## src/rtl/wr_data_sequencer.sv

```systemverilog
// wr_data_sequencer
// Orders the AXI W channel behind AW acceptance. A circular queue holds
// {slot idx, aw.len} in AW order; its head owns the W channel. W beats are
// counted against the head's length and the head retires on the last beat.
//
// Ports:
//   clk_i, rst_ni      clock, asynchronous active-low reset
//   clear_i            synchronous flush of queue and beat counter
//   aw_push_i          AW handshake this cycle, with aw_idx_i / aw_len_i
//   w_valid_i, w_ready_i, w_last_i   W channel
//   active_valid_o, active_idx_o     current W owner (combinational)
//   beat_cnt_o         beats already accepted for the owner (registered)
//   w_first_o, w_done_o, w_done_idx_o  per-beat pulses (combinational)
//   full_o, empty_o, count_o          queue status (registered)
//   aw_drop_o, err_orphan_o, err_len_o  error pulses (combinational)
module wr_data_sequencer #(
  parameter int unsigned MaxWrTxns  = 8,
  parameter int unsigned LdIdxWidth = 3,
  parameter int unsigned LenWidth   = 8,
  parameter int unsigned CntWidth   = $clog2(MaxWrTxns + 1)
) (
  input  logic                  clk_i,
  input  logic                  rst_ni,
  input  logic                  clear_i,
  input  logic                  aw_push_i,
  input  logic [LdIdxWidth-1:0] aw_idx_i,
  input  logic [LenWidth-1:0]   aw_len_i,
  input  logic                  w_valid_i,
  input  logic                  w_ready_i,
  input  logic                  w_last_i,
  output logic                  active_valid_o,
  output logic [LdIdxWidth-1:0] active_idx_o,
  output logic [LenWidth:0]     beat_cnt_o,
  output logic                  w_first_o,
  output logic                  w_done_o,
  output logic [LdIdxWidth-1:0] w_done_idx_o,
  output logic                  full_o,
  output logic                  empty_o,
  output logic [CntWidth-1:0]   count_o,
  output logic                  aw_drop_o,
  output logic                  err_orphan_o,
  output logic                  err_len_o
);

  localparam int unsigned PtrWidth  = (MaxWrTxns > 1) ? $clog2(MaxWrTxns) : 1;
  localparam int unsigned BeatWidth = LenWidth + 1;

  typedef struct packed {
    logic [LdIdxWidth-1:0] idx;
    logic [LenWidth-1:0]   len;
  } entry_t;

  entry_t mem_q [MaxWrTxns];

  logic [PtrWidth-1:0]  wr_ptr_q, wr_ptr_d;
  logic [PtrWidth-1:0]  rd_ptr_q, rd_ptr_d;
  logic [CntWidth-1:0]  count_q, count_d;
  logic [BeatWidth-1:0] beat_cnt_q, beat_cnt_d;

  logic                 q_empty, q_full;
  logic                 whs, head_valid, hs, pop, mem_pop, push_acc;
  entry_t               aw_entry, head;
  logic [BeatWidth-1:0] head_len_ext;

  // Modulo-MaxWrTxns pointer increment; depth need not be a power of two.
  function automatic logic [PtrWidth-1:0] ptr_inc(input logic [PtrWidth-1:0] p);
    return (p == PtrWidth'(MaxWrTxns - 1)) ? '0 : p + PtrWidth'(1);
  endfunction

  assign q_empty  = (count_q == '0);
  assign q_full   = (count_q == CntWidth'(MaxWrTxns));
  assign whs      = w_valid_i & w_ready_i;
  assign aw_entry = '{idx: aw_idx_i, len: aw_len_i};

  // Empty queue with a push in flight: the new AW owns W this cycle.
  assign head         = q_empty ? aw_entry : mem_q[rd_ptr_q];
  assign head_valid   = ~q_empty | aw_push_i;
  assign head_len_ext = {1'b0, head.len};

  // Beat accepted for the owner; clear suppresses every pulse and update.
  assign hs      = whs & head_valid & ~clear_i;
  assign pop     = hs & w_last_i;
  assign mem_pop = pop & ~q_empty;

  // A bypassed entry that retires in its own cycle never touches memory.
  assign push_acc = aw_push_i & ~clear_i & ~(q_full & ~pop) & ~(q_empty & pop);

  assign active_valid_o = head_valid;
  assign active_idx_o   = head_valid ? head.idx : '0;
  assign beat_cnt_o     = beat_cnt_q;
  assign w_first_o      = hs & (beat_cnt_q == '0);
  assign w_done_o       = pop;
  assign w_done_idx_o   = pop ? head.idx : '0;
  assign err_len_o      = hs & (w_last_i ? (beat_cnt_q != head_len_ext)
                                         : (beat_cnt_q >= head_len_ext));
  assign err_orphan_o   = whs & ~head_valid & ~clear_i;
  assign aw_drop_o      = aw_push_i & ~clear_i & q_full & ~pop;
  assign full_o         = q_full;
  assign empty_o        = q_empty;
  assign count_o        = count_q;

  // Next-state for pointers, occupancy and beat counter.
  always_comb begin
    wr_ptr_d   = wr_ptr_q;
    rd_ptr_d   = rd_ptr_q;
    count_d    = count_q;
    beat_cnt_d = beat_cnt_q;
    if (clear_i) begin
      wr_ptr_d   = '0;
      rd_ptr_d   = '0;
      count_d    = '0;
      beat_cnt_d = '0;
    end else begin
      if (push_acc) wr_ptr_d = ptr_inc(wr_ptr_q);
      if (mem_pop)  rd_ptr_d = ptr_inc(rd_ptr_q);
      case ({push_acc, mem_pop})
        2'b10:   count_d = count_q + CntWidth'(1);
        2'b01:   count_d = count_q - CntWidth'(1);
        default: count_d = count_q;
      endcase
      if (hs) begin
        if (w_last_i)          beat_cnt_d = '0;
        else if (~&beat_cnt_q) beat_cnt_d = beat_cnt_q + BeatWidth'(1);
      end
    end
  end

  // Control state register.
  always_ff @(posedge clk_i or negedge rst_ni) begin
    if (!rst_ni) begin
      wr_ptr_q   <= '0;
      rd_ptr_q   <= '0;
      count_q    <= '0;
      beat_cnt_q <= '0;
    end else begin
      wr_ptr_q   <= wr_ptr_d;
      rd_ptr_q   <= rd_ptr_d;
      count_q    <= count_d;
      beat_cnt_q <= beat_cnt_d;
    end
  end

  // Entry storage; contents are don't-care while the queue is empty.
  always_ff @(posedge clk_i) begin
    if (push_acc) mem_q[wr_ptr_q] <= aw_entry;
  end

endmodule
```

## config.mk

```make
export PLATFORM = ihp-sg13g2
export DESIGN_NAME = wr_data_sequencer
export DESIGN_NICKNAME = d
export VERILOG_FILES = /design/src/rtl/wr_data_sequencer.sv
export SDC_FILE = /design/constraint.sdc
export NUM_CORES = 1
export LEC_CHECK = 0
export BUFFER_PORTS_ARGS = -buffer_cell sg13g2_buf_4
export CAP_MARGIN = 30
export CORE_UTILIZATION = 60
export DETAILED_ROUTE_END_ITERATION = 8
export GPL_ROUTABILITY_DRIVEN = 0
export PLACE_DENSITY_LB_ADDON = 0.25
export SKIP_LAST_GASP = 1
export SYNTH_ARGS = -nofsm -noshare
export SYNTH_HDL_FRONTEND = slang
export SYNTH_SLANG_ARGS = --single-unit
export TNS_END_PERCENT = 30
```

## constraint.sdc

```tcl
create_clock -name clk_i -period 2.9 [get_ports clk_i]
set_clock_uncertainty 0.1 [all_clocks]
set_input_delay 0.145 -clock clk_i [delete_from_list [all_inputs] [get_ports clk_i]]
set_output_delay 0.145 -clock clk_i [all_outputs]
set_load 0.02 [all_outputs]
```

======== Yosys cells after proc, flatten, opt, wreduce, memory -nomap -nowiden ========
Memory sizes are Yosys's and may differ from the RTL's.
Cells that the tools add are included.
storage, ports and cells
  register bits ........................... 19
  input port bits ......................... 18
  logic and storage cells ................. 67
  memories kept ........................... 1
  memory bits (writable) .................. 88
  output and inout bits ................... 27
operators by class
  mux-type cells .......................... 18
  $lt $le $gt $ge ......................... 1
  add/subtract/negate cells ............... 5
  reductions and logical operators ........ 8
  bitwise gates (word level) .............. 23
  equal/unequal tests ..................... 7
memory list
  memory  depth  bits a word  rd ports  clocked after Yosys merged registers in  write ports  RTL line  source
  mem_q   8      11           1         0                                        1            53        entry_t mem_q [MaxWrTxns];
operators by type and width
  operator             number
  $mux 9               4
  $mux 3               8
  $and 1x1->1          16
  $mux 11              1
  $add 9x1->9 const B  1
  $ge 9x8->1           1
  $logic_not 9->1      1
  $ne 9x8->1           1
  $reduce_and 9->1     1
  $pmux 4 s2           1
  $add 3x1->3 const B  2
  $eq 3x3->1 const B   2
  $not 1->1            6
  $reduce_bool 2->1    3
  $add 4x1->4 const B  1
  $eq 4x4->1 const B   1
  $logic_not 4->1      1
  $mux 4               1
  $sub 4x1->4 const B  1
  $mux 1               3
  $ne 3x3->1 const B   1
  $reduce_bool 3->1    1
  $eq 2x1->1 const B   1
  $eq 2x2->1 const B   1
  2 further kinds      2

======== Depth between registers and ports, before layout ========
Gate-level depths: netlist (run 1).
  word-level depth ........................ 14
  gate-level depth with buffers ........... 11
  mapped depth without buffers ............ 10

======== Least setup slack after synthesis (run 1) ========
OpenSTA, ideal clock, no wires.
  path kind ............................... register to output
  from .................................... register rd_ptr_q[2]
  to ...................................... output err_len_o
  slack ................................... 1229 ps
  data required time ...................... 2655 ps
  arrival time ............................ 1426 ps
  path buffers ............................ 2
  cell stages (with the launch flop) ...... 11
  path through ............................ dfrbpq_1 buf_8 buf_16 mux2_1 mux4_1 mux2_1 nand2_1 nand4_1 nand4_1 a221oi_1 nor3_1
between the ends
  word-level cells in the longest chain between the ends .. 5
  elaborated cells on any way between the ends .. 6
  those cells by class .................... order compare (1); eq/ne (1); mux (2); bitwise (1); memory (1)
RTL lines
  item                                             RTL line  source
  start: declaration                               56        logic [PtrWidth-1:0] rd_ptr_q, rd_ptr_d;
  start signal: assignment                         137       rd_ptr_q <= rd_ptr_d;
  $mem_v2 8x11 (*)                                 -
  $mux 11 (*)                                      76        assign head = q_empty ? aw_entry : mem_q[rd_ptr_q];
  $ge 9x8->1 / $ne 9x8->1 (equally long branches)  95, 94
  $mux 1 (*)                                       94        assign err_len_o = hs & (w_last_i ? (beat_cnt_q != head_len_ext)
  $and 1x1->1 (*)                                  94
  end: declaration                                 42        output logic err_len_o
Every way passes the cells marked *; elsewhere a longest branch is shown, timed or not.

======== Worst setup path after layout (run 1) ========
Ends and elaborated chain as after synthesis.

==> impl_metrics.ini, run 1 <==
[die]
die_h_um = 165
tap_cells = 0
initial_core_util = 0.626
die_w_um = 165
core_um2 = 16200
core.rowCount = 33
io_pins = 45
die_area_um2 = 27200

[power]
irDropWorstVdd_mv = 2.75
switching_share = 0.169
leakagePower_nw = 360
power.net_switching_mw = 0.584
power_density_nw_per_um2 = 296
power_frac_clock = 0.227
p_comb_frac = 0.111
p_int_mw = 2.86
p_seq_frac = 0.662

[worst_setup_path]
crit_fanout = 8
slowest_stage = dfrbpq_1
r2r_setup_slack_ns = 0.88
critPathMaxStageDelay_ns = 0.33
rr_worst_depth = 6
cp.required_ns = 2.65
worst_r2r_endpoint = mem_q[0][8]
end_kind = output pin
path_class = reg2out
crit_path_cell_trace = buf_1 -> buf_2 -> mux4_1 -> mux2_1 -> a21oi_1 -> nor2_1 -> o21ai_1 -> nor2b_1 -> a221oi_1 -> nor3_1 -> buf_4
cp.arrival_ns = 2.33
startpoint_type = register
crit-reg2reg-launch = count_o[3]

[route]
avgRoutedWirePerCell_um = 28.2
dr.pass1.iters = 4
routed_via_density = 6.18
route.metal3.wl_um = 7810
metal4_wirelength_um = 649
dr_total_vias = 3825
remaining_drc_errors = 0
drtAntennaViolNets = 0
dr.max_layer_used = Metal4
wl_um = 17500
drtIter0Drc = 210
wl_metal2_um = 9020

[sta]
final_max_slew_viol_count = 0
finalCritPeriodShare = 0.889
rsz0062_at_grt = false
hold_viol = 0
maxSlewHeadroom = 0.655
setup-violations-final = 0
drv_fanout = 1
max_freq_ghz = 0.388
setup_ws_ns = 0.322
setup_tns_ns = 0
worst_pin_slew_ns = 0.866
period_minus_slack_ns = 2.58

[clocking]
clk_pin_slew_ns = 0.04
tritoncts = built
clock-sinks = 107
clockBufferDepth = 2
ctsResizeCount = 0
clock-root-buffer = buf_4
insertion_delay_ns = 0.34
cts_buffers = 17
cts-htree-levels = 4

[final_layout]
antenna_cells = 0
layout-drive-gt1-share = 0.123
final_cell_mix = dfrbpq_1 (107), mux2_1 (98), tiehi (88)
final_common_cell = dfrbpq_1
syn_to_final_growth_pct = 15.2
fill_cells = 692
final_nets = 634

[place]
place_ws_ns = 0.709
io_buffers = 44
dp_hpwl_um = 13000

[global_route]
grt_overflow_total = 0
first_global_vias = 3930
antenna_found_initial = 0
grt_first_pass_wirelength_um = 27400
grt_max_degree = 17
grt_use_total = 0.0903

[status]
violations = fanout limit
status = finished with violations

[synthesis]
syn_inst = 462
ys_seq_area_frac = 0.518
synth_cell_types = 37
ys_seq_elements = 107
synth_area_um2 = 10100
avgSynthCellArea_um2 = 21.9
ys.warnings.count = 1

[run]
maxCapViolations = 0

[hold_path]
hp-class = in2reg
hold_depth = 5
min_from = aw_push_i
hold_end = count_o[1]
## flip-flops by register name, summed over array words and instances (netlist names)
| register | cells |
|---|---|
| mem_q | 88 |
| count_o | 4 |
| rd_ptr_q | 3 |
| beat_cnt_o | 9 |
| wr_ptr_q | 3 |
## metal layers
| metal | global-route usage | up-vias |
|---|---|---|
| Metal1 | - | 1956 |
| Metal2 | 0.226 | 1775 |
| Metal3 | 0.144 | 94 |
| Metal4 | 0 | 0 |
| Metal5 | 0 | - |
## worst max-delay path by stage
| stage | start | endpoint | slack [ns] |
|---|---|---|---|
| after floorplan | rd_ptr_q[2] | err_len_o | 1.23 |
| after global placement | rd_ptr_q[2] | err_len_o | 0.74 |
| after detailed placement | rd_ptr_q[2] | err_len_o | 0.71 |
| after CTS | rd_ptr_q[2] | err_len_o | 0.32 |
| after global routing | rd_ptr_q[2] | err_len_o | 0.15 |
| final | rd_ptr_q[2] | err_len_o | 0.32 |
## area by class of cell
class,count,area [um^2],area share
repair buffers,92,1030,0.0884
flip-flops and latches,107,5240,0.450
tie cells,88,639,0.0548
clock inverters,5,27.2,0.00233
clock buffers,17,392,0.0336
multi-input cells,298,4260,0.365
inverters,12,70.8,0.00607
## power groups by stage
stage | combinational [mW] | sequential (mW) | clock [mW]
after CTS | 0.384 | 2.28 | 0.791
final | 0.384 | 2.28 | 0.783
after global placement | 0.364 | 2.30 | 0
after global routing | 0.420 | 2.29 | 0.849
after floorplan | 0.295 | 2.28 | 0
after detailed placement | 0.377 | 2.30 | 0
## cell usage after synthesis, drive strengths merged
library cell / n / area [um^2]
a22oi: 3 / 32.5
xor2: 7 / 102
or4: 1 / 14.5
dfrbpq: 107 / 5240
xnor2: 3 / 43.5
nand4: 4 / 43.5
a221oi: 1 / 14.5
nand3b: 3 / 38.1
a21o: 3 / 38.1
mux2: 98 / 1780
a21oi: 27 / 267
mux4: 20 / 762
nand2b: 8 / 78.0
and4: 2 / 29.0
nand3: 9 / 81.6
nor2: 21 / 156
o21ai: 19 / 172
buf: 44 / 546
nor3: 15 / 151
tiehi: 1 / 7.26
and3: 2 / 25.4
and2: 13 / 118
or2: 2 / 18.1
nor2b: 10 / 90.7
nor4: 1 / 10.9
nand2: 26 / 196
inv: 12 / 70.8
## worst max-delay path, delay by kind of cell (launching register included)
kind	cells	cell delay, ns
AO/OA/AOI/OAI	3	0.28
AND/OR/NAND/NOR	3	0.32
flip-flops	1	0.33
buffers and inverters	3	0.67
multiplexers	2	0.39
## metrics by stage
stage	cell area, um^2	power [mW]	instances	hold slack [ns]	util
floorplan	10800	2.57	549	0.142	-
global placement	11200	2.66	593	0.173	0.691
detailed placement	11200	2.68	593	0.179	0.691
CTS	11700	3.46	619	0.00852	0.721
global route	11700	3.56	619	0.0153	0.721
finish	11700	3.45	619	0.0207	0.721
## cell families (layout without fill, tap and decap cells)
family | Yosys count | in the layout | synth area share
flip-flops | 107 | 107 | 0.518
AND/OR/NAND/NOR | 117 | 117 | 0.104
XOR/XNOR | 10 | 10 | 0.0143
multiplexers | 118 | 118 | 0.251
other | 1 | 88 | 0.000717
AO/OA/AOI/OAI | 53 | 53 | 0.0518
buffers and inverters | 56 | 126 | 0.0609
## what timing repair did
action,4_1_cts,5_1_grt
setup buffers,0,0
hold buffers,4,0
endpoints found under the hold margin,12,0
No activity file was read; power rests on OpenSTA's default activity.
==> run 2: changes to the inputs <==
--- a/config.mk
+++ b/config.mk
@@ -11,6 +11,7 @@
 export DETAILED_ROUTE_END_ITERATION = 8
 export GPL_ROUTABILITY_DRIVEN = 0
 export PLACE_DENSITY_LB_ADDON = 0.25
+export RECOVER_POWER = 50
 export SKIP_LAST_GASP = 1
 export SYNTH_ARGS = -nofsm -noshare
 export SYNTH_HDL_FRONTEND = slang
==> run 2 against run 1 <==
  * The flow still finishes with violations (fanout limit)
  * First-iteration DRC count grew 4.3%
  * Global-route usage is the same
  * Clock power is essentially flat
  * Sequential power is essentially flat
  * Fmax is essentially flat
  * Via count grew 1.0%
  * Worst setup slack lost 0.0016 ns
  * Die area is the same
  * Combinational power shrank 2%
  * Clock-buffer cell count is the same
  * Sequential share of layout area grew 0.62 points
==> impl_metrics.ini, run 2 (synthesis gave the netlist of run 1 again) <==
[status]
status = finished with violations
violations = fanout limit

[die]
initial_core_util = 0.626
core_um2 = 16200
core.rowCount = 33
die_w_um = 165
tap_cells = 0
die_h_um = 165
io_pins = 45
die_area_um2 = 27200

[route]
dr_total_vias = 3865
wl_um = 17500
dr.pass1.iters = 4
drtAntennaViolNets = 0
drtIter0Drc = 219
remaining_drc_errors = 0
avgRoutedWirePerCell_um = 28.3
routed_via_density = 6.24

[place]
dp_hpwl_um = 13000
io_buffers = 44

[power]
irDropWorstVdd_mv = 2.75
leakagePower_nw = 362
power_density_nw_per_um2 = 299
finalPower_mw = 3.44

[final_layout]
largest_register_ffs = 88
multi_input_area_um2 = 4230
register_area_um2 = 5240
layout-drive-gt1-share = 0.0824
syn_to_final_growth_pct = 13.6
top_register = mem_q
final_cell_mix = dfrbpq_1 (107), mux2_1 (98), tiehi (88)
fill_cells = 715
final_nets = 634
antenna_cells = 0
final_common_cell = dfrbpq_1

[global_route]
grt_overflow_total = 0
grt_first_pass_wirelength_um = 27400
grt_max_degree = 17
grt_use_total = 0.0903
antenna_found_initial = 0
first_global_vias = 3930

[sta]
finalCritPeriodShare = 0.889
hold_viol = 0
maxSlewHeadroom = 0.652
period_minus_slack_ns = 2.58
worst_pin_slew_ns = 0.874
drv_fanout = 1
setup-violations-final = 0
setup_tns_ns = 0
final_max_slew_viol_count = 0
rsz0062_at_grt = false
max_freq_ghz = 0.388

[clocking]
insertion_delay_ns = 0.34
clock-sinks = 107
cts-htree-levels = 4
clock-root-buffer = buf_4
ctsResizeCount = 0
cts_buffers = 17
tritoncts = built
clk_pin_slew_ns = 0.04
clockBufferDepth = 2

[worst_setup_path]
cp.arrival_ns = 2.33
crit_fanout = 8
cp.required_ns = 2.65
startpoint_type = register
path_class = reg2out
end_kind = output pin

[run]
maxCapViolations = 0

[hold_path]
hp-class = in2reg
run 2: cell types whose count changed in the layout (fill, tap and decap cells not counted), sizes merged:
cell and delta:
dlygate4sd2 +1, buf -1
run 2: layout make-up:
type / count / area share
Inverter: 12 / 0.00568
Clock buffer: 17 / 0.0341
Timing Repair Buffer: 92 / 0.0789
Tie cell: 88 / 0.0555
Multi-Input combinational cell: 298 / 0.368
Clock inverter: 5 / 0.00237
Sequential cell: 107 / 0.456
run 2: timing repair:
item                                   in CTS  in global routing
hold buffers                                4                  0
setup buffers                               0                  0
endpoints found under the hold margin      12                  0
run 2: routing by layer:
layer	wire [um]	share of wire	global-route usage
Metal5	0	0	0
Metal4	437	0.025	0
Metal3	7930	0.45	0.144
Metal2	9160	0.52	0.226
run 2: path summary, 6_finish.rpt:
| path | from | end | slack (ns) | cells after the start |
|---|---|---|---|---|
| worst max-delay path | rd_ptr_q[2] | err_len_o | 0.32 | 11 |
| worst min-delay path | aw_push_i | count_o[1] | 0.02 | 5 |
| worst max register to register | count_o[0] | count_o[3] | 0.60 | 11 |
| worst min register to register | mem_q[6][7] | mem_q[6][7] | 0.19 | 2 |
| max in group asynchronous | rst_ni | rd_ptr_q[0] | 1.77 | 4 |
| min in group asynchronous | rst_ni | beat_cnt_o[1] | 0.33 | 2 |
run 2: worst max-delay path: stages, from the launching register on:
cell and delay [ns]:
dfrbpq_1 0.34, buf_1 0.28, buf_2 0.25, mux4_1 0.27
mux2_1 0.12, a21oi_1 0.10, nor2_1 0.07, o21ai_1 0.09
nor2b_1 0.12, a221oi_1 0.09, nor3_1 0.13, buf_4 0.13
run 2: power by group:
| part | total, mW | internal [mW] | switching [mW] |
|---|---|---|---|
| sequential | 2.28 | 2.22 | 0.0638 |
| clock | 0.784 | 0.422 | 0.361 |
| combinational | 0.377 | 0.219 | 0.158 |
run 2: metrics by stage:
step | instances | hold slack [ns] | cell area, um^2 | util | setup slack (ns)
finish | 619 | 0.0186 | 11500 | 0.711 | 0.321
global route | 619 | 0.0153 | 11500 | 0.711 | 0.148
CTS | 619 | 0.00852 | 11700 | 0.721 | 0.325
detailed placement | 593 | 0.179 | 11200 | 0.691 | 0.709
global placement | 593 | 0.173 | 11200 | 0.691 | 0.744
floorplan | 549 | 0.142 | 10800 | - | 1.23
